Note: the PDK is modified. The flow below ran on IHP SG13G2 with a modified .lib file, in which the cells' delays, pin capacitances and power were randomly rescaled. The results are therefore not those of the original IHP SG13G2. The other PDK files (.lef, .gds, wire RC) are unchanged.

## src/rtl/tlb_refill_walker.sv

```systemverilog
// TLB miss walker: fetches the PTE for a missing VPN, picks a victim slot,
// writes back a dirty/referenced victim, then refills the slot or reports a fault.
module tlb_refill_walker #(
  parameter int VPN_W       = 6,
  parameter int PPN_W       = 2,
  parameter int TLB_ENTRIES = 4,
  parameter int IDX_W       = 2
) (
  input  logic                   clock,
  input  logic                   reset,
  input  logic                   req_valid,
  input  logic [VPN_W-1:0]       req_vpn,
  input  logic                   req_write,
  output logic                   req_ready,
  output logic                   pt_rd_en,
  output logic [VPN_W-1:0]       pt_rd_addr,
  input  logic                   pt_rd_valid,
  input  logic [31:0]            pt_rd_data,
  output logic                   pt_wr_en,
  output logic [VPN_W-1:0]       pt_wr_addr,
  output logic [31:0]            pt_wr_data,
  input  logic                   pt_wr_ack,
  input  logic [TLB_ENTRIES-1:0] tlb_valid_vec,
  output logic [IDX_W-1:0]       victim_idx,
  input  logic [VPN_W-1:0]       victim_tag,
  input  logic [31:0]            victim_entry,
  output logic                   tlb_wr_en,
  output logic [VPN_W-1:0]       tlb_wr_tag,
  output logic [31:0]            tlb_wr_entry,
  output logic                   done,
  output logic [PPN_W-1:0]       done_ppn,
  output logic                   fault
);

  typedef enum logic [2:0] {
    S_IDLE, S_RD_REQ, S_RD_WAIT, S_CHECK, S_WB, S_FILL, S_FAULT
  } state_t;

  state_t state, state_d;

  logic [VPN_W-1:0] vpn_q;
  logic             write_q;
  logic             pte_v_q;
  logic [PPN_W-1:0] pte_ppn_q;
  logic [IDX_W-1:0] rr_ptr;
  logic [IDX_W-1:0] victim_idx_q;
  logic             used_rr_q;
  logic [VPN_W-1:0] pt_rd_addr_q;
  logic [VPN_W-1:0] pt_wr_addr_q;
  logic [31:0]      pt_wr_data_q;
  logic [VPN_W-1:0] tlb_wr_tag_q;
  logic [31:0]      tlb_wr_entry_q;
  logic [PPN_W-1:0] done_ppn_q;

  logic [IDX_W-1:0] victim_sel;
  logic             sel_from_rr;
  logic             wb_needed;
  logic             fill_load;
  logic [31:0]      fill_entry;
  logic             unused_pte_bits;

  assign unused_pte_bits = ^pt_rd_data[30:PPN_W];

  // Lowest invalid slot wins; the descending scan leaves the smallest index last.
  always_comb begin
    victim_sel  = rr_ptr;
    sel_from_rr = 1'b1;
    for (int i = TLB_ENTRIES - 1; i >= 0; i--) begin
      if (!tlb_valid_vec[i]) begin
        victim_sel  = IDX_W'(i);
        sel_from_rr = 1'b0;
      end
    end
  end

  assign wb_needed  = tlb_valid_vec[victim_sel] & victim_entry[31] &
                      (victim_entry[30] | victim_entry[29]);
  assign fill_entry = {1'b1, write_q, 1'b1, {(29 - PPN_W){1'b0}}, pte_ppn_q};
  assign fill_load  = ((state == S_CHECK) && pte_v_q && !wb_needed) ||
                      ((state == S_WB) && pt_wr_ack);

  always_comb begin
    state_d = state;
    case (state)
      S_IDLE:    if (req_valid) state_d = S_RD_REQ;
      S_RD_REQ:  state_d = S_RD_WAIT;
      S_RD_WAIT: if (pt_rd_valid) state_d = S_CHECK;
      S_CHECK: begin
        if (!pte_v_q)       state_d = S_FAULT;
        else if (wb_needed) state_d = S_WB;
        else                state_d = S_FILL;
      end
      S_WB:      if (pt_wr_ack) state_d = S_FILL;
      S_FILL:    state_d = S_IDLE;
      S_FAULT:   state_d = S_IDLE;
      default:   state_d = S_IDLE;
    endcase
  end

  assign req_ready = (state == S_IDLE);
  assign pt_rd_en  = (state == S_RD_REQ);
  assign pt_wr_en  = (state == S_WB);
  assign tlb_wr_en = (state == S_FILL);
  assign done      = (state == S_FILL);
  assign fault     = (state == S_FAULT);

  // The TLB answers victim_tag/entry combinationally, so CHECK must present the live choice.
  assign victim_idx   = (state == S_CHECK) ? victim_sel : victim_idx_q;
  assign pt_rd_addr   = pt_rd_addr_q;
  assign pt_wr_addr   = pt_wr_addr_q;
  assign pt_wr_data   = pt_wr_data_q;
  assign tlb_wr_tag   = tlb_wr_tag_q;
  assign tlb_wr_entry = tlb_wr_entry_q;
  assign done_ppn     = done_ppn_q;

  always_ff @(posedge clock or posedge reset) begin
    if (reset) begin
      state          <= S_IDLE;
      vpn_q          <= '0;
      write_q        <= 1'b0;
      pte_v_q        <= 1'b0;
      pte_ppn_q      <= '0;
      rr_ptr         <= '0;
      victim_idx_q   <= '0;
      used_rr_q      <= 1'b0;
      pt_rd_addr_q   <= '0;
      pt_wr_addr_q   <= '0;
      pt_wr_data_q   <= '0;
      tlb_wr_tag_q   <= '0;
      tlb_wr_entry_q <= '0;
      done_ppn_q     <= '0;
    end else begin
      state <= state_d;
      if ((state == S_IDLE) && req_valid) begin
        vpn_q        <= req_vpn;
        write_q      <= req_write;
        pt_rd_addr_q <= req_vpn;
      end
      if ((state == S_RD_WAIT) && pt_rd_valid) begin
        pte_v_q   <= pt_rd_data[31];
        pte_ppn_q <= pt_rd_data[PPN_W-1:0];
      end
      // A faulting walk leaves the victim bookkeeping alone.
      if ((state == S_CHECK) && pte_v_q) begin
        victim_idx_q <= victim_sel;
        used_rr_q    <= sel_from_rr;
        if (wb_needed) begin
          pt_wr_addr_q <= victim_tag;
          pt_wr_data_q <= victim_entry;
        end
      end
      if (fill_load) begin
        tlb_wr_tag_q   <= vpn_q;
        tlb_wr_entry_q <= fill_entry;
        done_ppn_q     <= pte_ppn_q;
      end
      if ((state == S_FILL) && used_rr_q) rr_ptr <= rr_ptr + 1'b1;
    end
  end

endmodule
```

## config.mk

```make
export PLATFORM = ihp-sg13g2
export DESIGN_NAME = tlb_refill_walker
export DESIGN_NICKNAME = d
export VERILOG_FILES = /design/src/rtl/tlb_refill_walker.sv
export SDC_FILE = /design/constraint.sdc
export NUM_CORES = 1
export LEC_CHECK = 0
export CORE_UTILIZATION = 52
export DETAILED_ROUTE_END_ITERATION = 8
export DONT_BUFFER_PORTS = 1
export GPL_ROUTABILITY_DRIVEN = 0
export GPL_TIMING_DRIVEN = 0
export LIB_FILES = /design/modified/sg13g2_stdcell_typ_1p20V_25C.lib
export PLACE_DENSITY_LB_ADDON = 0.08
export SETUP_SLACK_MARGIN = 0.2
export SLEW_MARGIN = 30
export SYNTH_ARGS = -nofsm -noshare
export SYNTH_HDL_FRONTEND = slang
export SYNTH_SLANG_ARGS = --single-unit
```

## constraint.sdc

```tcl
create_clock -name clock -period 1.4 [get_ports clock]
set_clock_uncertainty 0.2 [all_clocks]
set_input_delay 0.21 -clock clock [delete_from_list [all_inputs] [get_ports clock]]
set_output_delay 0.21 -clock clock [all_outputs]
set_load 0.005 [all_outputs]
```

## ihp-sg13g2_excerpts/config.mk

```make
# Excerpt of ihp-sg13g2/config.mk
# The design's config.mk overrides what is set with ?=.
export DONT_USE_CELLS += \
sg13g2_lgcp_1 \
sg13g2_sighold \
sg13g2_slgcp_1 \
sg13g2_dfrbp_2
export CORE_MARGIN ?= 17.5
export PLACE_DENSITY ?= 0.65
export MIN_ROUTING_LAYER    ?= Metal2
export MAX_ROUTING_LAYER    ?= Metal5
```

## ihp-sg13g2_excerpts/tech.lef

```lef
# Excerpt of ihp-sg13g2/lef/sg13g2_tech.lef
LAYER Metal2
  TYPE ROUTING ;
  DIRECTION VERTICAL ;
  PITCH 0.48 ;
  WIDTH 0.20 ;
END Metal2
LAYER Metal3
  TYPE ROUTING ;
  DIRECTION HORIZONTAL ;
  PITCH 0.42 ;
  WIDTH 0.20 ;
END Metal3
LAYER Metal4
  TYPE ROUTING ;
  DIRECTION VERTICAL ;
  PITCH 0.48 ;
  WIDTH 0.20 ;
END Metal4
LAYER Metal5
  TYPE ROUTING ;
  DIRECTION HORIZONTAL ;
  PITCH 0.42 ;
  WIDTH 0.20 ;
END Metal5
# Excerpt of ihp-sg13g2/lef/sg13g2_stdcell.lef
SITE CoreSite
  CLASS CORE ;
  SIZE 0.48 BY 3.78 ;
END CoreSite
```

## ihp-sg13g2_excerpts/setRC.tcl

```tcl
# Excerpt of ihp-sg13g2/setRC.tcl
# kohm/um and pF/um, for estimates until the routed wires are extracted.
set_layer_rc -layer Metal2 -resistance 2.53519E-03 -capacitance 1.69121E-04
set_layer_rc -layer Metal3 -resistance 1.54329E-03 -capacitance 1.82832E-04
set_layer_rc -layer Metal4 -resistance 6.31424E-04 -capacitance 1.66454E-04
set_layer_rc -layer Metal5 -resistance 6.84051E-04 -capacitance 8.57431E-05
set_wire_rc -signal -resistance 2.07259E-03 -capacitance 1.73072E-04
set_wire_rc -clock -resistance 2.48603E-03 -capacitance 1.44812E-04
```

## ihp-sg13g2_excerpts/modified/cells.lib

```liberty
/* modified .lib: these are not the original PDK's values */
/* Excerpt of the modified library that the flow read. It holds, for a selection of cell families,
   the type with the most total area after synthesis (run 1). It also covers part of the worst setup
   path after synthesis (run 1). Some of that path's arcs have their delay table, with only the
   index points near the path's slews and loads. Where several tables fit an arc's edges, the
   slowest sets its delay; tables that set no delay on this path are left out. The other tables are
   samples, cut to their first index points. Everything else is left out. */
/* /design/modified/sg13g2_stdcell_typ_1p20V_25C.lib (modified) */
library (sg13g2_stdcell_typ_1p20V_25C) {
  delay_model : table_lookup;
  capacitive_load_unit (1,pf);
  leakage_power_unit : "1pW";
  time_unit : "1ns";
  voltage_unit : "1V";
  nom_voltage : 1.2;
  power_lut_template (POWER_7x7ds1) {
    variable_1 : input_transition_time;
    variable_2 : total_output_net_capacitance;
  }
  lu_table_template (TIMING_DELAY_7x7ds1) {
    variable_1 : input_net_transition;
    variable_2 : total_output_net_capacitance;
  }
  power_lut_template (passive_POWER_7x1ds1) {
    variable_1 : input_transition_time;
  }
  cell (sg13g2_a22oi_1) {
    area : 10.8486;
    cell_leakage_power : 201.354;
    pin (Y) {
      direction : "output";
      function : "!((A1*A2)+(B1*B2))";
      timing () {
        related_pin : "A1";
        timing_sense : negative_unate;
        timing_type : combinational;
        cell_rise (TIMING_DELAY_7x7ds1) {
          index_1 ("0.0186, 0.0966");
          index_2 ("0.001, 0.0234, 0.039");
          values ( \
            "0.043801, 0.150295, 0.22335", \
            "0.0664427, 0.177273, 0.25063" \
          );
        }
      }
    }
    pin (A1) {
      direction : "input";
      capacitance : 0.0022346;
    }
    pin (A2) {
      direction : "input";
      capacitance : 0.0022289;
    }
    pin (B1) {
      direction : "input";
      capacitance : 0.00218727;
    }
    pin (B2) {
      direction : "input";
      capacitance : 0.00217108;
    }
  }
  cell (sg13g2_and2_1) {
    area : 9.072;
    cell_leakage_power : 185.774;
    pin (X) {
      direction : "output";
      function : "(A*B)";
      timing () {
        related_pin : "A";
        timing_sense : positive_unate;
        timing_type : combinational;
        cell_rise (TIMING_DELAY_7x7ds1) {
          index_1 ("0.0186, 0.0966, 0.174");
          index_2 ("0.001, 0.0234");
          values ( \
            "0.053038, 0.108066", \
            "0.0787898, 0.134596", \
            "0.0956888, 0.152156" \
          );
        }
      }
    }
    pin (A) {
      direction : "input";
      capacitance : 0.00259341;
    }
    pin (B) {
      direction : "input";
      capacitance : 0.00258684;
    }
  }
  cell (sg13g2_buf_1) {
    area : 7.2576;
    cell_leakage_power : 124.658;
    pin (X) {
      direction : "output";
      function : "A";
      internal_power () {
        related_pin : "A";
        rise_power (POWER_7x7ds1) {
          index_1 ("0.0186, 0.0966, 0.174");
          index_2 ("0.001, 0.0234");
          values ( \
            "0.00502869, 0.00538949", \
            "0.00478988, 0.00508562", \
            "0.00482332, 0.00504026" \
          );
        }
      }
    }
    pin (A) {
      direction : "input";
      capacitance : 0.00162964;
    }
  }
  cell (sg13g2_buf_4) {
    area : 14.5152;
    pin (X) {
      direction : "output";
      function : "A";
      timing () {
        related_pin : "A";
        timing_sense : positive_unate;
        timing_type : combinational;
        cell_fall (TIMING_DELAY_7x7ds1) {
          index_1 ("0.0186, 0.0966");
          index_2 ("0.001, 0.0936, 0.156");
          values ( \
            "0.0437112, 0.0886522, 0.113441", \
            "0.0698916, 0.115539, 0.140437" \
          );
        }
      }
    }
    pin (A) {
      direction : "input";
      capacitance : 0.00266555;
    }
  }
  cell (sg13g2_dfrbpq_1) {
    area : 48.9888;
    cell_leakage_power : 597.304;
    pin (Q) {
      direction : "output";
      function : "IQ";
      timing () {
        related_pin : "CLK";
        timing_sense : non_unate;
        timing_type : rising_edge;
        cell_rise (TIMING_DELAY_7x7ds1) {
          index_1 ("0.0186, 0.0966");
          index_2 ("0.001, 0.0234");
          values ( \
            "0.193827, 0.274729", \
            "0.240415, 0.32203" \
          );
        }
      }
    }
    pin (CLK) {
      direction : "input";
      capacitance : 0.00216035;
      internal_power () {
        rise_power (passive_POWER_7x1ds1) {
          index_1 ("0.0186, 0.0966");
          values ( \
            "0.0112677, 0.0108737" \
          );
        }
      }
    }
    pin (D) {
      direction : "input";
      capacitance : 0.0011073;
    }
    pin (RESET_B) {
      direction : "input";
      capacitance : 0.00396759;
    }
    ff (IQ,IQN) {
      clear : "RESET_B'";
      clocked_on : "CLK";
      next_state : "D";
    }
  }
  cell (sg13g2_inv_1) {
    area : 5.4432;
    cell_leakage_power : 86.9444;
    pin (Y) {
      direction : "output";
      function : "!(A)";
      timing () {
        related_pin : "A";
        timing_sense : negative_unate;
        timing_type : combinational;
        cell_rise (TIMING_DELAY_7x7ds1) {
          index_1 ("0.0186, 0.0966");
          index_2 ("0.001, 0.0234");
          values ( \
            "0.0164518, 0.0679175", \
            "0.0318667, 0.101903" \
          );
        }
      }
    }
    pin (A) {
      direction : "input";
      capacitance : 0.00200722;
    }
  }
  cell (sg13g2_mux2_1) {
    area : 18.144;
    cell_leakage_power : 426.166;
    pin (X) {
      direction : "output";
      function : "(!S*A0)+(S*A1)";
      timing () {
        related_pin : "S";
        timing_sense : negative_unate;
        timing_type : combinational;
        when : "(A0 * !A1)";
        cell_fall (TIMING_DELAY_7x7ds1) {
          index_1 ("0.0186, 0.0966, 0.174");
          index_2 ("0.001, 0.0234, 0.039");
          values ( \
            "0.156626, 0.231293, 0.272116", \
            "0.194351, 0.268937, 0.309898", \
            "0.218391, 0.292843, 0.333973" \
          );
        }
      }
      internal_power () {
        related_pin : "S";
        rise_power (POWER_7x7ds1) {
          index_1 ("0.0186, 0.0966");
          index_2 ("0.001, 0.0234");
          values ( \
            "0.00989368, 0.0103085", \
            "0.00979412, 0.0101879" \
          );
        }
      }
    }
    pin (A0) {
      direction : "input";
      capacitance : 0.00205761;
    }
    pin (A1) {
      direction : "input";
      capacitance : 0.00213461;
    }
    pin (S) {
      direction : "input";
      capacitance : 0.00373723;
    }
  }
  cell (sg13g2_nand2_1) {
    area : 7.2576;
    cell_leakage_power : 95.8698;
    pin (Y) {
      direction : "output";
      function : "!(A*B)";
    }
    pin (A) {
      direction : "input";
      capacitance : 0.00219331;
    }
    pin (B) {
      direction : "input";
      capacitance : 0.00226337;
    }
  }
  cell (sg13g2_nand3_1) {
    area : 9.072;
    pin (Y) {
      direction : "output";
      function : "!(A*B*C)";
      timing () {
        related_pin : "C";
        timing_sense : negative_unate;
        timing_type : combinational;
        cell_fall (TIMING_DELAY_7x7ds1) {
          index_1 ("0.0186, 0.0966");
          index_2 ("0.001, 0.0234");
          values ( \
            "0.0451494, 0.152085", \
            "0.0654854, 0.176773" \
          );
        }
      }
    }
    pin (A) {
      direction : "input";
      capacitance : 0.00218863;
    }
    pin (B) {
      direction : "input";
      capacitance : 0.00228721;
    }
    pin (C) {
      direction : "input";
      capacitance : 0.00226417;
    }
  }
  cell (sg13g2_nor2_1) {
    area : 7.2576;
    cell_leakage_power : 83.7527;
    pin (Y) {
      direction : "output";
      function : "!(A+B)";
    }
    pin (A) {
      direction : "input";
      capacitance : 0.00218929;
    }
    pin (B) {
      direction : "input";
      capacitance : 0.00210172;
    }
  }
  cell (sg13g2_nor2b_2) {
    area : 12.7008;
    pin (Y) {
      direction : "output";
      function : "!(A+!B_N)";
      timing () {
        related_pin : "B_N";
        timing_sense : positive_unate;
        timing_type : combinational;
        cell_rise (TIMING_DELAY_7x7ds1) {
          index_1 ("0.0186, 0.0966");
          index_2 ("0.001, 0.0468, 0.078");
          values ( \
            "0.0683449, 0.186164, 0.264289", \
            "0.101428, 0.21935, 0.297723" \
          );
        }
      }
    }
    pin (A) {
      direction : "input";
      capacitance : 0.00408359;
    }
    pin (B_N) {
      direction : "input";
      capacitance : 0.00192994;
    }
  }
  cell (sg13g2_o21ai_1) {
    area : 9.072;
    cell_leakage_power : 206.423;
    pin (Y) {
      direction : "output";
      function : "!((A1+A2)*B1)";
      timing () {
        related_pin : "A1";
        timing_sense : negative_unate;
        timing_type : combinational;
        cell_rise (TIMING_DELAY_7x7ds1) {
          index_1 ("0.0186, 0.0966");
          index_2 ("0.001, 0.0234");
          values ( \
            "0.0782046, 0.261644", \
            "0.111558, 0.299557" \
          );
        }
      }
    }
    pin (A1) {
      direction : "input";
      capacitance : 0.00236009;
    }
    pin (A2) {
      direction : "input";
      capacitance : 0.00233842;
    }
    pin (B1) {
      direction : "input";
      capacitance : 0.00224674;
    }
  }
  cell (sg13g2_or2_1) {
    area : 9.072;
    cell_leakage_power : 108.001;
    pin (X) {
      direction : "output";
      function : "(A+B)";
      timing () {
        related_pin : "A";
        timing_sense : positive_unate;
        timing_type : combinational;
        cell_rise (TIMING_DELAY_7x7ds1) {
          index_1 ("0.0186, 0.0966");
          index_2 ("0.001, 0.0234");
          values ( \
            "0.064258, 0.139469", \
            "0.106625, 0.182432" \
          );
        }
      }
    }
    pin (A) {
      direction : "input";
      capacitance : 0.00214781;
    }
    pin (B) {
      direction : "input";
      capacitance : 0.00199849;
    }
  }
  cell (sg13g2_tielo) {
    area : 7.2576;
    cell_leakage_power : 110.49;
    pin (L_LO) {
      direction : "output";
      function : "0";
    }
  }
  cell (sg13g2_xnor2_1) {
    area : 14.5152;
    cell_leakage_power : 241.511;
    pin (Y) {
      direction : "output";
      function : "!(A^B)";
      timing () {
        related_pin : "A";
        timing_sense : non_unate;
        timing_type : combinational;
        cell_rise (TIMING_DELAY_7x7ds1) {
          index_1 ("0.0186, 0.0966, 0.174");
          index_2 ("0.001, 0.0234");
          values ( \
            "0.0435169, 0.149132", \
            "0.0655502, 0.174866", \
            "0.0792378, 0.197094" \
          );
        }
      }
    }
    pin (A) {
      direction : "input";
      capacitance : 0.00393525;
    }
    pin (B) {
      direction : "input";
      capacitance : 0.00356182;
    }
  }
}
```

The following results are with the modified .lib, not the original.
# Use of the excerpt's cells after synthesis (run 1)
# cell_type n area_um2
set synth_cell_usage {}
lappend synth_cell_usage {dfrbpq_1 66 3233.3}
lappend synth_cell_usage {mux2_1 60 1088.6}
lappend synth_cell_usage {buf_1 32 232.2}
lappend synth_cell_usage {o21ai_1 7 63.5}
lappend synth_cell_usage {nand2_1 7 50.8}
lappend synth_cell_usage {nand3_1 4 36.3}
lappend synth_cell_usage {buf_4 2 29.0}
lappend synth_cell_usage {xnor2_1 2 29.0}
lappend synth_cell_usage {inv_1 5 27.2}
lappend synth_cell_usage {or2_1 3 27.2}
lappend synth_cell_usage {nor2_1 3 21.8}
lappend synth_cell_usage {and2_1 2 18.1}
lappend synth_cell_usage {nor2b_2 1 12.7}
lappend synth_cell_usage {a22oi_1 1 10.8}
lappend synth_cell_usage {tielo 1 7.3}
lappend synth_cell_usage {{types not in the excerpt (10)} 16 219.5}
lappend synth_cell_usage {{all cells} 212 5107.5}

# Cell delays on the worst setup path before layout (run 1)
# OpenSTA, ideal clock, no wires.
dict set report synth_path_start {
  kind {flip-flop to flip-flop}
  launch_clock_arrival_ns 0.0000
}
# cell_type arc edge_in_out input_slew_ns load_cap_pF cell_delay_ns
set synth_arcs {}
lappend synth_arcs {dfrbpq_1 {CLK to Q} {rise to rise} 0.0000 0.0063 0.2017}
lappend synth_arcs {buf_8 {A to X} {rise to rise} 0.0464 0.0177 0.0531}
lappend synth_arcs {nor2b_2 {B_N to Y} {rise to rise} 0.0166 0.0064 0.0813}
lappend synth_arcs {nand3_1 {C to Y} {rise to fall} 0.0471 0.0026 0.0601}
lappend synth_arcs {buf_4 {A to X} {fall to fall} 0.0437 0.0205 0.0616}
lappend synth_arcs {nor3_2 {A to Y} {fall to rise} 0.0220 0.0090 0.0930}
lappend synth_arcs {buf_8 {A to X} {rise to rise} 0.0900 0.0427 0.0749}
lappend synth_arcs {buf_8 {A to X} {rise to rise} 0.0262 0.0377 0.0518}
lappend synth_arcs {mux2_1 {S to X} {rise to fall} 0.0227 0.0011 0.1590}
dict set report synth_capture {
  t_arrival_ns 0.8366
  required_ns 1.0477
  setup_slack_ns 0.2111
}

The following results are with the modified .lib, not the original.
==> results of run 1 <==
-- cells by family after synthesis --
family,Yosys count,synth area share [%]
AO/OA/AOI/OAI,9,1.63
XOR/XNOR,2,0.568
buffers and inverters,44,7.67
flip-flops,66,63.3
multiplexers,60,21.3
other,1,0.142
AND/OR/NAND/NOR,30,5.36
-- sequential cells by signal, summed over array words and instances, names as in the netlist --
register / flops
state: 3
rr_ptr: 2
pte_v_q: 1
pte_ppn_q: 2
tlb_wr_tag: 6
pt_wr_data: 32
victim_idx_q: 2
tlb_wr_entry: 3
done_ppn: 1
pt_wr_addr: 6
vpn_q: 6
write_q: 1
used_rr_q: 1
-- synthesized netlist by cell type --
| cell type | count | area [um2] |
|---|---|---|
| dfrbpq_1 | 66 | 3230 |
| mux2_1 | 60 | 1090 |
| buf_1 | 32 | 232 |
| nand2_1 | 7 | 50.8 |
| o21ai_1 | 7 | 63.5 |
| inv_1 | 5 | 27.2 |
| buf_8 | 4 | 94.3 |
| nand3_1 | 4 | 36.3 |
| nor2_1 | 3 | 21.8 |
| or2_1 | 3 | 27.2 |
| and2_1 | 2 | 18.1 |
| buf_4 | 2 | 29.0 |
| nand2b_1 | 2 | 18.1 |
| nor2b_1 | 2 | 18.1 |
| nor3_1 | 2 | 18.1 |
| xnor2_1 | 2 | 29.0 |
| a21oi_1 | 1 | 9.07 |
| a22oi_1 | 1 | 10.8 |
| and3_1 | 1 | 12.7 |
| buf_2 | 1 | 9.07 |
| nand3b_1 | 1 | 12.7 |
| nand4_1 | 1 | 10.9 |
| nor2b_2 | 1 | 12.7 |
| nor3_2 | 1 | 16.3 |
| tielo | 1 | 7.26 |
-- path summary, 6_finish.rpt --
| path | cells after the start | to | slack [ps] |
|---|---|---|---|
| worst max register to register | 12 | pt_wr_addr[4]$_DFFE_PP0P_ | 40 |
| worst min register to register | 1 | rr_ptr[1]$_DFFE_PP0P_ | 130 |
| worst max-delay path | 12 | pt_wr_addr[4]$_DFFE_PP0P_ | 40 |
| min in group asynchronous | 3 | state[2]$_DFFE_PP0P_ | 160 |
| max in group asynchronous | 4 | pt_wr_data[14]$_DFFE_PP0P_ | 650 |
| worst min-delay path | 3 | state[0]$_DFFE_PP0P_ | 30 |
-- power by group --
| part | internal, W | switching, W | total, W |
|---|---|---|---|
| clock network | 0.000793 | 0.000445 | 0.00124 |
| logic | 0.000685 | 0.000348 | 0.00103 |
| registers | 0.00342 | 0.000287 | 0.00371 |
| total | 0.00490 | 0.00108 | 0.00598 |
-- through the flow --
stage,utilization (%),hold slack (ps),instance area [um2],instances
2_1_floorplan,-,84.9,5300,238
3_3_place_gp,57.0,98.0,5300,238
3_5_place_dp,58.3,124,5420,255
4_1_cts,77.2,2.62,7180,356
5_1_grt,78.5,8.51,7300,365
6_report,78.5,26.8,7300,365
-- cell type report --
type	count	area, um2
flip-flops and latches	66	3240
fillers	324	2000
multi-input cells	101	1490
repair buffers	96	1460
plain buffers	39	417
clock buffers	17	392
tie cells	27	196
clock inverters	14	76.2
inverters	5	29.0
-- worst reg2reg max path: stages (launching register included) --
cell and delay [ps]:
dfrbpq_1 220, buf_8 60, nor2b_2 80, nand3_1 60, buf_4 60, nor3_2 80, buf_1 60, buf_2 40
buf_1 40, buf_2 40, buf_8 50, buf_8 40, mux2_1 170
-- repair_timing --
item | CTS | global route
pin swaps | 4 | 3
hold buffers | 48 | 0
setup endpoints to repair | 59 | 52
gates resized for setup | 37 | 9
setup buffers | 22 | 9
endpoints found under the hold margin | 48 | 0
-- routing by layer --
metal | wire length [um] | vias up
Metal1 | - | 1020
Metal2 | 7050 | 982
Metal3 | 5220 | 45
Metal4 | 312 | 0
Metal5 | 0 | -
==> flow_metrics.env, run 1 <==
export IMPL_outcome="finished, violations left"
export IMPL_violations="max-fanout violations"
export IMPL_coreArea_mm2=0.00930
export IMPL_synthDistinctLibCells=25
export IMPL_drtPass1Iterations=4
export IMPL_root_buffer="buf_4"
export IMPL_synthCells=212
export IMPL_syn_cell_area_mm2=0.00511
export IMPL_drc=0
export IMPL_total_power_w=0.00598
export IMPL_vias=2047
export IMPL_worst_slew_pin_slew_ps=204
export IMPL_drv_cap=0
export IMPL_criticalPathCategory="reg -> reg"
export IMPL_hold_viol_final=0
export IMPL_diodes=0
export IMPL_yosys_warnings=1
export IMPL_htreeDepth=4
export IMPL_worstSetupEndpointType="register"
export IMPL_layout_commonest_cell="dfrbpq_1"
export IMPL_area_delta_synth_final_pct=42.9
export IMPL_clk_pin_slew_ps=20
export IMPL_crit_top_cell="buf_8"
export IMPL_dieWidth_um=134
export IMPL_slew_headroom_pct=91.9
export IMPL_grt_busiest_layer="Metal2"
export IMPL_drt_initial_drc_count=118
export IMPL_cts_tree="done"
export IMPL_wl_per_cell_um=34.5
export IMPL_ant_nets=0
export IMPL_fin_crit_ps=1360
export IMPL_cpPeakStageDelay_ps=220
export IMPL_layout_common_cells="dfrbpq_1 (65), mux2_1 (60), buf_1 (58), dlygate4sd3_1 (48), tielo (27)"
export IMPL_setup_tns_ps=0
export IMPL_grt_use_metal4_pct=0.183
export IMPL_rows=25
export IMPL_p_leak_nw=314
export IMPL_fmax_ghz=0.734
export IMPL_worst_ep_arrival_time_ps=1200
export IMPL_initial_utilization_pct=54.9
export IMPL_rsz0062_at_grt="yes"
export IMPL_die_area_mm2=0.0180
export IMPL_numCtsBuffers=17
export IMPL_antenna_found_initial=0
export IMPL_cp_required_ps=1230
export IMPL_power_density_mw_per_mm2=820
export IMPL_syn_area_per_cell_um2=24.1
export IMPL_crit_chain="buf_8, nor2b_2, nand3_1, buf_4, nor3_2, buf_1, buf_2, buf_1, buf_2, buf_8, buf_8, mux2_1"
export IMPL_setup_viol=0
export IMPL_path_delay_family="buffers and inverters"
export IMPL_taps=0
export IMPL_drv_fanout=1
export IMPL_crit_slowest_cell="dfrbpq_1"
export IMPL_critPathLaunchType="register"
export IMPL_grt_start_max_net_pins=17
export IMPL_cp_max_fo=8
export IMPL_io_pins=178
export IMPL_metal2_usage_pct=24.9
export IMPL_fin_ws_ps=38.5
export IMPL_ys_ff_latch=66
export IMPL_port_buffers=0
export IMPL_cts_sinks=66
export IMPL_first_global_vias=2168
export IMPL_clk_latency_ps=190
export IMPL_post_place_ws_ps=-197
export IMPL_slew_viol_final=0
export IMPL_metal3_usage_pct=14.2
export IMPL_grt_remaining_overflow=0
export IMPL_finalCritPeriodShare_pct=97.2
export IMPL_ys_seq_area_share_pct=63.3
export IMPL_grt_use_total_pct=9.49
export IMPL_layout_drive_gt1_share_pct=14.8
export IMPL_ir_drop_mv=6.45
export IMPL_grt_pass1_wl_mm=18.0
export IMPL_vias_per_cell=5.61
export IMPL_hp_start="pt_wr_ack"
export IMPL_clockBufferDepth=2
export IMPL_critPathBufInv=8
export IMPL_hold_class="in -> reg"
export IMPL_startpoint="state[0]$_DFFE_PP0P_"
export IMPL_routed_wirelength_mm=12.6
export IMPL_die_h_um=134
export IMPL_fin_nets=439
export IMPL_r2r_start="state[0]$_DFFE_PP0P_"
export IMPL_hpwl_mm=8.50
(Power assumes the default switching activity.)
==> run 2, diff against run 1 <==
--- a/config.mk
+++ b/config.mk
@@ -5,9 +5,9 @@
 export SDC_FILE = /design/constraint.sdc
 export NUM_CORES = 1
 export LEC_CHECK = 0
-export CORE_UTILIZATION = 52
+export BUFFER_PORTS_ARGS = -buffer_cell sg13g2_buf_2
+export CORE_UTILIZATION = 49
 export DETAILED_ROUTE_END_ITERATION = 8
-export DONT_BUFFER_PORTS = 1
 export GPL_ROUTABILITY_DRIVEN = 0
 export GPL_TIMING_DRIVEN = 0
 export LIB_FILES = /design/modified/sg13g2_stdcell_typ_1p20V_25C.lib
==> constraint.sdc (replaced) <==
create_clock -name clock -period 1.6 [get_ports clock]
set_clock_uncertainty 0.2 [all_clocks]
set_input_delay 0.24 -clock clock [delete_from_list [all_inputs] [get_ports clock]]
set_output_delay 0.24 -clock clock [all_outputs]
set_load 0.005 [all_outputs]
The following results are with the modified .lib, not the original.
==> flow_metrics.env, run 2 (synthesized netlist as in run 1, its figures left out) <==
export IMPL_outcome="finished, violations left"
export IMPL_violations="max-fanout violations"
export IMPL_wl_metal4_um=56
export IMPL_die_h_um=137
export IMPL_power_density_mw_per_mm2=741
export IMPL_ir_drop_mv=6.23
export IMPL_first_global_vias=2266
export IMPL_cp_required_ps=1440
export IMPL_clockBufferDepth=2
export IMPL_hold_class="in -> reg"
export IMPL_hpwl_mm=8.63
export IMPL_top_layer="Metal4"
export IMPL_ant_nets=0
export IMPL_final_fill_count=439
export IMPL_layout_drive_gt1_share_pct=37.2
export IMPL_crit_top_cell="buf_8"
export IMPL_cpPeakStageDelay_ps=210
export IMPL_clk_pin_slew_ps=20
export IMPL_pwr_share_comb_pct=19.9
export IMPL_wl_metal3_mm=4.98
export IMPL_die_area_mm2=0.0188
export IMPL_cp_max_fo=8
export IMPL_swShare_pct=16.9
export IMPL_fin_ws_ps=261
export IMPL_reg2reg_to="pt_wr_data[3]$_DFFE_PP0P_"
export IMPL_p_leak_nw=391
export IMPL_hold_viol_final=0
export IMPL_r2r_slack_ps=260
export IMPL_criticalPathCategory="reg -> reg"
export IMPL_diodes=0
export IMPL_drc=0
export IMPL_antenna_found_initial=0
export IMPL_crit_chain="buf_8, nor2b_2, nand3_1, buf_4, nor3_2, buf_8, buf_8, buf_8, buf_4, mux2_1"
export IMPL_final_core_util_pct=70.9
export IMPL_vias=2007
export IMPL_r2r_start="state[0]$_DFFE_PP0P_"
export IMPL_fin_crit_ps=1340
export IMPL_routed_wirelength_mm=10.7
export IMPL_numCtsBuffers=17
export IMPL_drv_fanout=1
export IMPL_rows=26
export IMPL_clk_latency_ps=190
export IMPL_drv_cap=0
export IMPL_p_seq_share_pct=59.6
export IMPL_worst_ep_arrival_time_ps=1180
export IMPL_holdWs_ps=41.7
export IMPL_pwr_share_clk_pct=20.4
export IMPL_cts_sinks=66
export IMPL_critPathBufInv=6
export IMPL_htreeDepth=4
export IMPL_setup_tns_ps=0
export IMPL_slew_viol_final=0
export IMPL_cts_tree="done"
export IMPL_root_buffer="buf_4"
export IMPL_initial_utilization_pct=51.1
export IMPL_slew_headroom_pct=91.5
export IMPL_vias_per_cell=4.85
export IMPL_drt_initial_drc_count=106
export IMPL_layout_common_cells="buf_2 (123), dfrbpq_1 (66), mux2_1 (60), buf_1 (50), tielo (27)"
export IMPL_p_sw_w=0.000889
export IMPL_internal_power_w=0.00437
export IMPL_rsz0062_at_grt="yes"
export IMPL_setup_viol=0
export IMPL_grt_pass1_wl_mm=15.9
export IMPL_worstSetupEndpointType="register"
export IMPL_path_delay_family="buffers and inverters"
export IMPL_largest_reg_flops=32
export IMPL_hold_depth=2
export IMPL_fin_nets=488
export IMPL_whs_endpoint="pt_wr_data[16]$_DFFE_PP0P_"
export IMPL_port_buffers=121
export IMPL_grt_use_total_pct=7.83
export IMPL_hp_start="victim_entry[16]"
export IMPL_drtPass1Iterations=4
export IMPL_grt_remaining_overflow=0
export IMPL_coreArea_mm2=0.0100
export IMPL_worst_slew_pin_slew_ps=213
export IMPL_reg2regPathDepth=10
export IMPL_post_place_ws_ps=7.47
export IMPL_layout_commonest_cell="buf_2"
export IMPL_dieWidth_um=137
export IMPL_area_delta_synth_final_pct=38.9
export IMPL_grt_start_max_net_pins=17
export IMPL_fmax_ghz=0.747
export IMPL_taps=0
export IMPL_io_pins=178
export IMPL_wl_per_cell_um=25.8
export IMPL_crit_slowest_cell="dfrbpq_1"
export IMPL_critPathLaunchType="register"
export IMPL_wl_metal2_mm=5.67
export IMPL_finalCritPeriodShare_pct=83.7
-- run 2: changes by cell type in the layout (fill, tap and decap cells not counted), moves of 3 or more --
cell | previous run | this run
buf_16 | 7 | 0
buf_8 | 26 | 22
buf_2 | 10 | 123
dlygate4sd3_1 | 48 | 0
buf_4 | 3 | 6
buf_1 | 58 | 50
-- run 2: layout make-up --
class	count	area [um2]	share of cell area, %
buffer	39	365	5.14
tie	27	196	2.76
sequential	66	3230	45.6
clock buffer	17	392	5.52
inverter	5	29.0	0.409
clock inverter	14	76.2	1.07
multi-input combinational	101	1480	20.8
timing repair buffer	145	1330	18.7
-- run 2: per-layer routing --
metal | global-route usage [%] | vias up
Metal1 | - | 1112
Metal2 | 19.7 | 885
Metal3 | 12.5 | 10
Metal4 | 0 | 0
Metal5 | 0 | -
-- run 2: repair_timing --
item,CTS,global route
hold buffers,0,0
gates resized for setup,7,6
endpoints found under the setup margin,21,31
setup buffers,1,6
pin swaps,1,2
-- run 2: how the worst max path moves through the flow --
stage,startpoint,end,cells after the start
2_1_floorplan,state[0]$_DFFE_PP0P_,pt_wr_data[10]$_DFFE_PP0P_,8
3_3_place_gp,reset,pt_wr_addr[1]$_DFFE_PP0P_,2
3_5_place_dp,state[0]$_DFFE_PP0P_,pt_wr_data[19]$_DFFE_PP0P_,10
4_1_cts,state[0]$_DFFE_PP0P_,pt_wr_data[19]$_DFFE_PP0P_,10
5_1_grt,state[0]$_DFFE_PP0P_,victim_idx[1],6
6_report,state[0]$_DFFE_PP0P_,pt_wr_data[3]$_DFFE_PP0P_,10
-- run 2: power groups by stage --
| stage | Sequential [W] | Clock (W) | Combinational [W] |
|---|---|---|---|
| 5_1_grt | 0.00317 | 0.00117 | 0.00116 |
| 2_1_floorplan | 0.00313 | 0 | 0.000577 |
| 4_1_cts | 0.00314 | 0.00110 | 0.00104 |
| 6_report | 0.00314 | 0.00107 | 0.00105 |
| 3_3_place_gp | 0.00314 | 0 | 0.00101 |
| 3_5_place_dp | 0.00315 | 0 | 0.00104 |
-- run 2: worst register-to-register path, stage by stage, from the launching register on --
cell and delay [ps]:
dfrbpq_1 210, buf_8 60, nor2b_2 80, nand3_1 50
buf_4 60, nor3_2 100, buf_8 70, buf_8 50
buf_8 50, buf_4 70, mux2_1 180
-- run 2: metrics by stage --
stage	std cells	total power [W]	instance area (um2)
3_5_place_dp	376	0.00419	6520
3_3_place_gp	359	0.00415	6400
6_report	414	0.00526	7090
4_1_cts	408	0.00529	7020
2_1_floorplan	238	0.00371	5300
5_1_grt	414	0.00550	7090
==> run 3, diff against run 2 <==
--- a/config.mk
+++ b/config.mk
@@ -6,7 +6,7 @@
 export NUM_CORES = 1
 export LEC_CHECK = 0
 export BUFFER_PORTS_ARGS = -buffer_cell sg13g2_buf_2
-export CORE_UTILIZATION = 49
+export CORE_UTILIZATION = 41
 export DETAILED_ROUTE_END_ITERATION = 8
 export GPL_ROUTABILITY_DRIVEN = 0
 export GPL_TIMING_DRIVEN = 0
==> constraint.sdc (replaced) <==
create_clock -name clock -period 1.1 [get_ports clock]
set_clock_uncertainty 0.2 [all_clocks]
set_input_delay 0.165 -clock clock [delete_from_list [all_inputs] [get_ports clock]]
set_output_delay 0.165 -clock clock [all_outputs]
set_load 0.005 [all_outputs]
The following results are with the modified .lib, not the original.
==> flow_metrics.env, run 3 (synthesized netlist as in run 1, its figures left out) <==
export IMPL_drtPass1Iterations=4
export IMPL_grt_remaining_overflow=0
export IMPL_ant_nets=0
export IMPL_grt_start_max_net_pins=17
export IMPL_coreArea_mm2=0.0122
export IMPL_port_buffers=121
export IMPL_setup_viol=68
export IMPL_p_leak_nw=493
export IMPL_cp_max_fo=8
export IMPL_grt_use_total_pct=7.63
export IMPL_drv_cap=0
export IMPL_routed_wirelength_mm=12.2
export IMPL_p_sw_w=0.00146
export IMPL_power_density_mw_per_mm2=941
export IMPL_internal_power_w=0.00680
export IMPL_pwr_share_comb_pct=25.5
export IMPL_clk_pin_slew_ps=20
export IMPL_fin_nets=579
export IMPL_crit_slowest_cell="dfrbpq_1"
export IMPL_final_core_util_pct=72.2
export IMPL_die_h_um=147
export IMPL_worst_ep_arrival_time_ps=1130
export IMPL_fin_ws_ps=-189
export IMPL_dieWidth_um=147
export IMPL_htreeDepth=4
export IMPL_die_area_mm2=0.0215
export IMPL_vias_per_cell=4.53
export IMPL_drt_initial_drc_count=83
export IMPL_cp_required_ps=940
export IMPL_diodes=0
export IMPL_crit_top_cell="buf_8"
export IMPL_root_buffer="buf_4"
export IMPL_first_global_vias=2533
export IMPL_largest_reg_flops=32
export IMPL_drv_fanout=1
export IMPL_rows=29
export IMPL_post_place_ws_ps=-504
export IMPL_cpPeakStageDelay_ps=220
export IMPL_drc=0
export IMPL_layout_drive_gt1_share_pct=38.6
export IMPL_cts_sinks=66
export IMPL_hpwl_mm=8.60
export IMPL_crit_chain="buf_8, nor2b_2, nand3_1, buf_4, buf_8, o21ai_1, buf_2, buf_8, mux2_1"
export IMPL_cts_tree="done"
export IMPL_layout_common_cells="buf_2 (131), buf_1 (68), dfrbpq_1 (61), mux2_1 (60), dlygate4sd3_1 (47)"
export IMPL_antenna_found_initial=0
export IMPL_violations="negative hold slack, max-fanout violations, negative setup slack"
export IMPL_holdWs_ps=-1.24
export IMPL_hold_class="in -> reg"
export IMPL_fmax_ghz=0.776
export IMPL_vias=2287
export IMPL_critPathLaunchType="register"
export IMPL_finalCritPeriodShare_pct=117
export IMPL_taps=0
export IMPL_pwr_share_clk_pct=19.1
export IMPL_p_seq_share_pct=55.4
export IMPL_io_pins=178
export IMPL_slew_headroom_pct=93.6
export IMPL_critPathBufInv=5
export IMPL_slew_viol_final=0
export IMPL_hold_viol_final=1
export IMPL_path_delay_family="buffers and inverters"
export IMPL_initial_utilization_pct=42.0
export IMPL_grt_pass1_wl_mm=17.8
export IMPL_criticalPathCategory="reg -> reg"
export IMPL_swShare_pct=17.6
export IMPL_fin_crit_ps=1290
export IMPL_layout_commonest_cell="buf_2"
export IMPL_ir_drop_mv=11.8
export IMPL_outcome="finished, violations left"
export IMPL_clockBufferDepth=2
export IMPL_final_fill_count=494
export IMPL_worstSetupEndpointType="register"
export IMPL_worst_slew_pin_slew_ps=161
export IMPL_numCtsBuffers=17
export IMPL_wl_per_cell_um=24.1
export IMPL_clk_latency_ps=190
export IMPL_area_delta_synth_final_pct=71.8
export IMPL_rsz0062_at_grt="yes"
-- run 3: cell count changes in the layout (fill, tap and decap cells not counted), sizes merged --
cell and delta:
buf +44, dlygate4sd3 +47
-- run 3: tightest hold or removal path, stage by stage --
cell and delay (ps):
buf_2 40, nand4_1 50, o21ai_1 80
-- run 3: layer usage --
layer   track usage [%]  wire length [um]
Metal5                0                 0
Metal4                0                57
Metal3             12.1              5190
Metal2             19.3              6920
-- run 3: power by group through the flow --
stage	Clock, W	Sequential, W	Combinational, W
global placement	0	0.00457	0.00148
CTS	0.00161	0.00457	0.00188
finish	0.00157	0.00457	0.00211
detailed placement	0	0.00458	0.00153
global route	0.00171	0.00464	0.00228
floorplan	0	0.00455	0.000848
-- run 3: path summary, 6_finish.rpt --
| path | slack (ps) | start | cells past startpoint | to |
|---|---|---|---|---|
| min in group asynchronous | 80 | reset | 3 | write_q$_DFFE_PP0P_ |
| min | -1 | tlb_valid_vec[2] | 3 | used_rr_q$_DFFE_PP0P_ |
| max in group asynchronous | 290 | reset | 5 | pt_wr_data[28]$_DFFE_PP0P_ |
| min reg2reg | 110 | rr_ptr[1]$_DFFE_PP0P_ | 1 | rr_ptr[1]$_DFFE_PP0P_ |
| max reg2reg | -190 | state[0]$_DFFE_PP0P_ | 9 | tlb_wr_tag[0]$_DFFE_PP0P_ |
| max | -190 | state[0]$_DFFE_PP0P_ | 9 | tlb_wr_tag[0]$_DFFE_PP0P_ |
-- run 3: per-stage QoR --
| stage | hold slack, ps | std cells | total power [W] | setup TNS (ps) | area (um2) |
|---|---|---|---|---|---|
| final | -1.24 | 505 | 0.00826 | -8220 | 8780 |
| after global routing | 3.85 | 505 | 0.00864 | -12100 | 8780 |
| after CTS | -12.0 | 483 | 0.00806 | -7300 | 8340 |
| after detailed placement | 102 | 376 | 0.00611 | -15650 | 6580 |
| after global placement | 103 | 359 | 0.00605 | -5600 | 6450 |
| after floorplan | 84.9 | 238 | 0.00540 | -1730 | 5350 |
-- run 3: cell type report --
type	count	area [um2]	share of cell area [%]
buffer	39	419	4.78
inverter	5	32.7	0.372
sequential	66	3240	36.9
clock inverter	14	76.2	0.868
multi-input combinational	101	1520	17.3
clock buffer	17	392	4.47
timing repair buffer	236	2900	33.1
tie	27	196	2.23
-- run 3: what timing repair did --
| item | in CTS | in global routing |
|---|---|---|
| pin swaps | 7 | 8 |
| setup buffers | 29 | 22 |
| hold buffers | 47 | 0 |
| endpoints found under the setup margin | 72 | 77 |
| gates resized for setup | 45 | 33 |
| endpoints found under the hold margin | 48 | 0 |
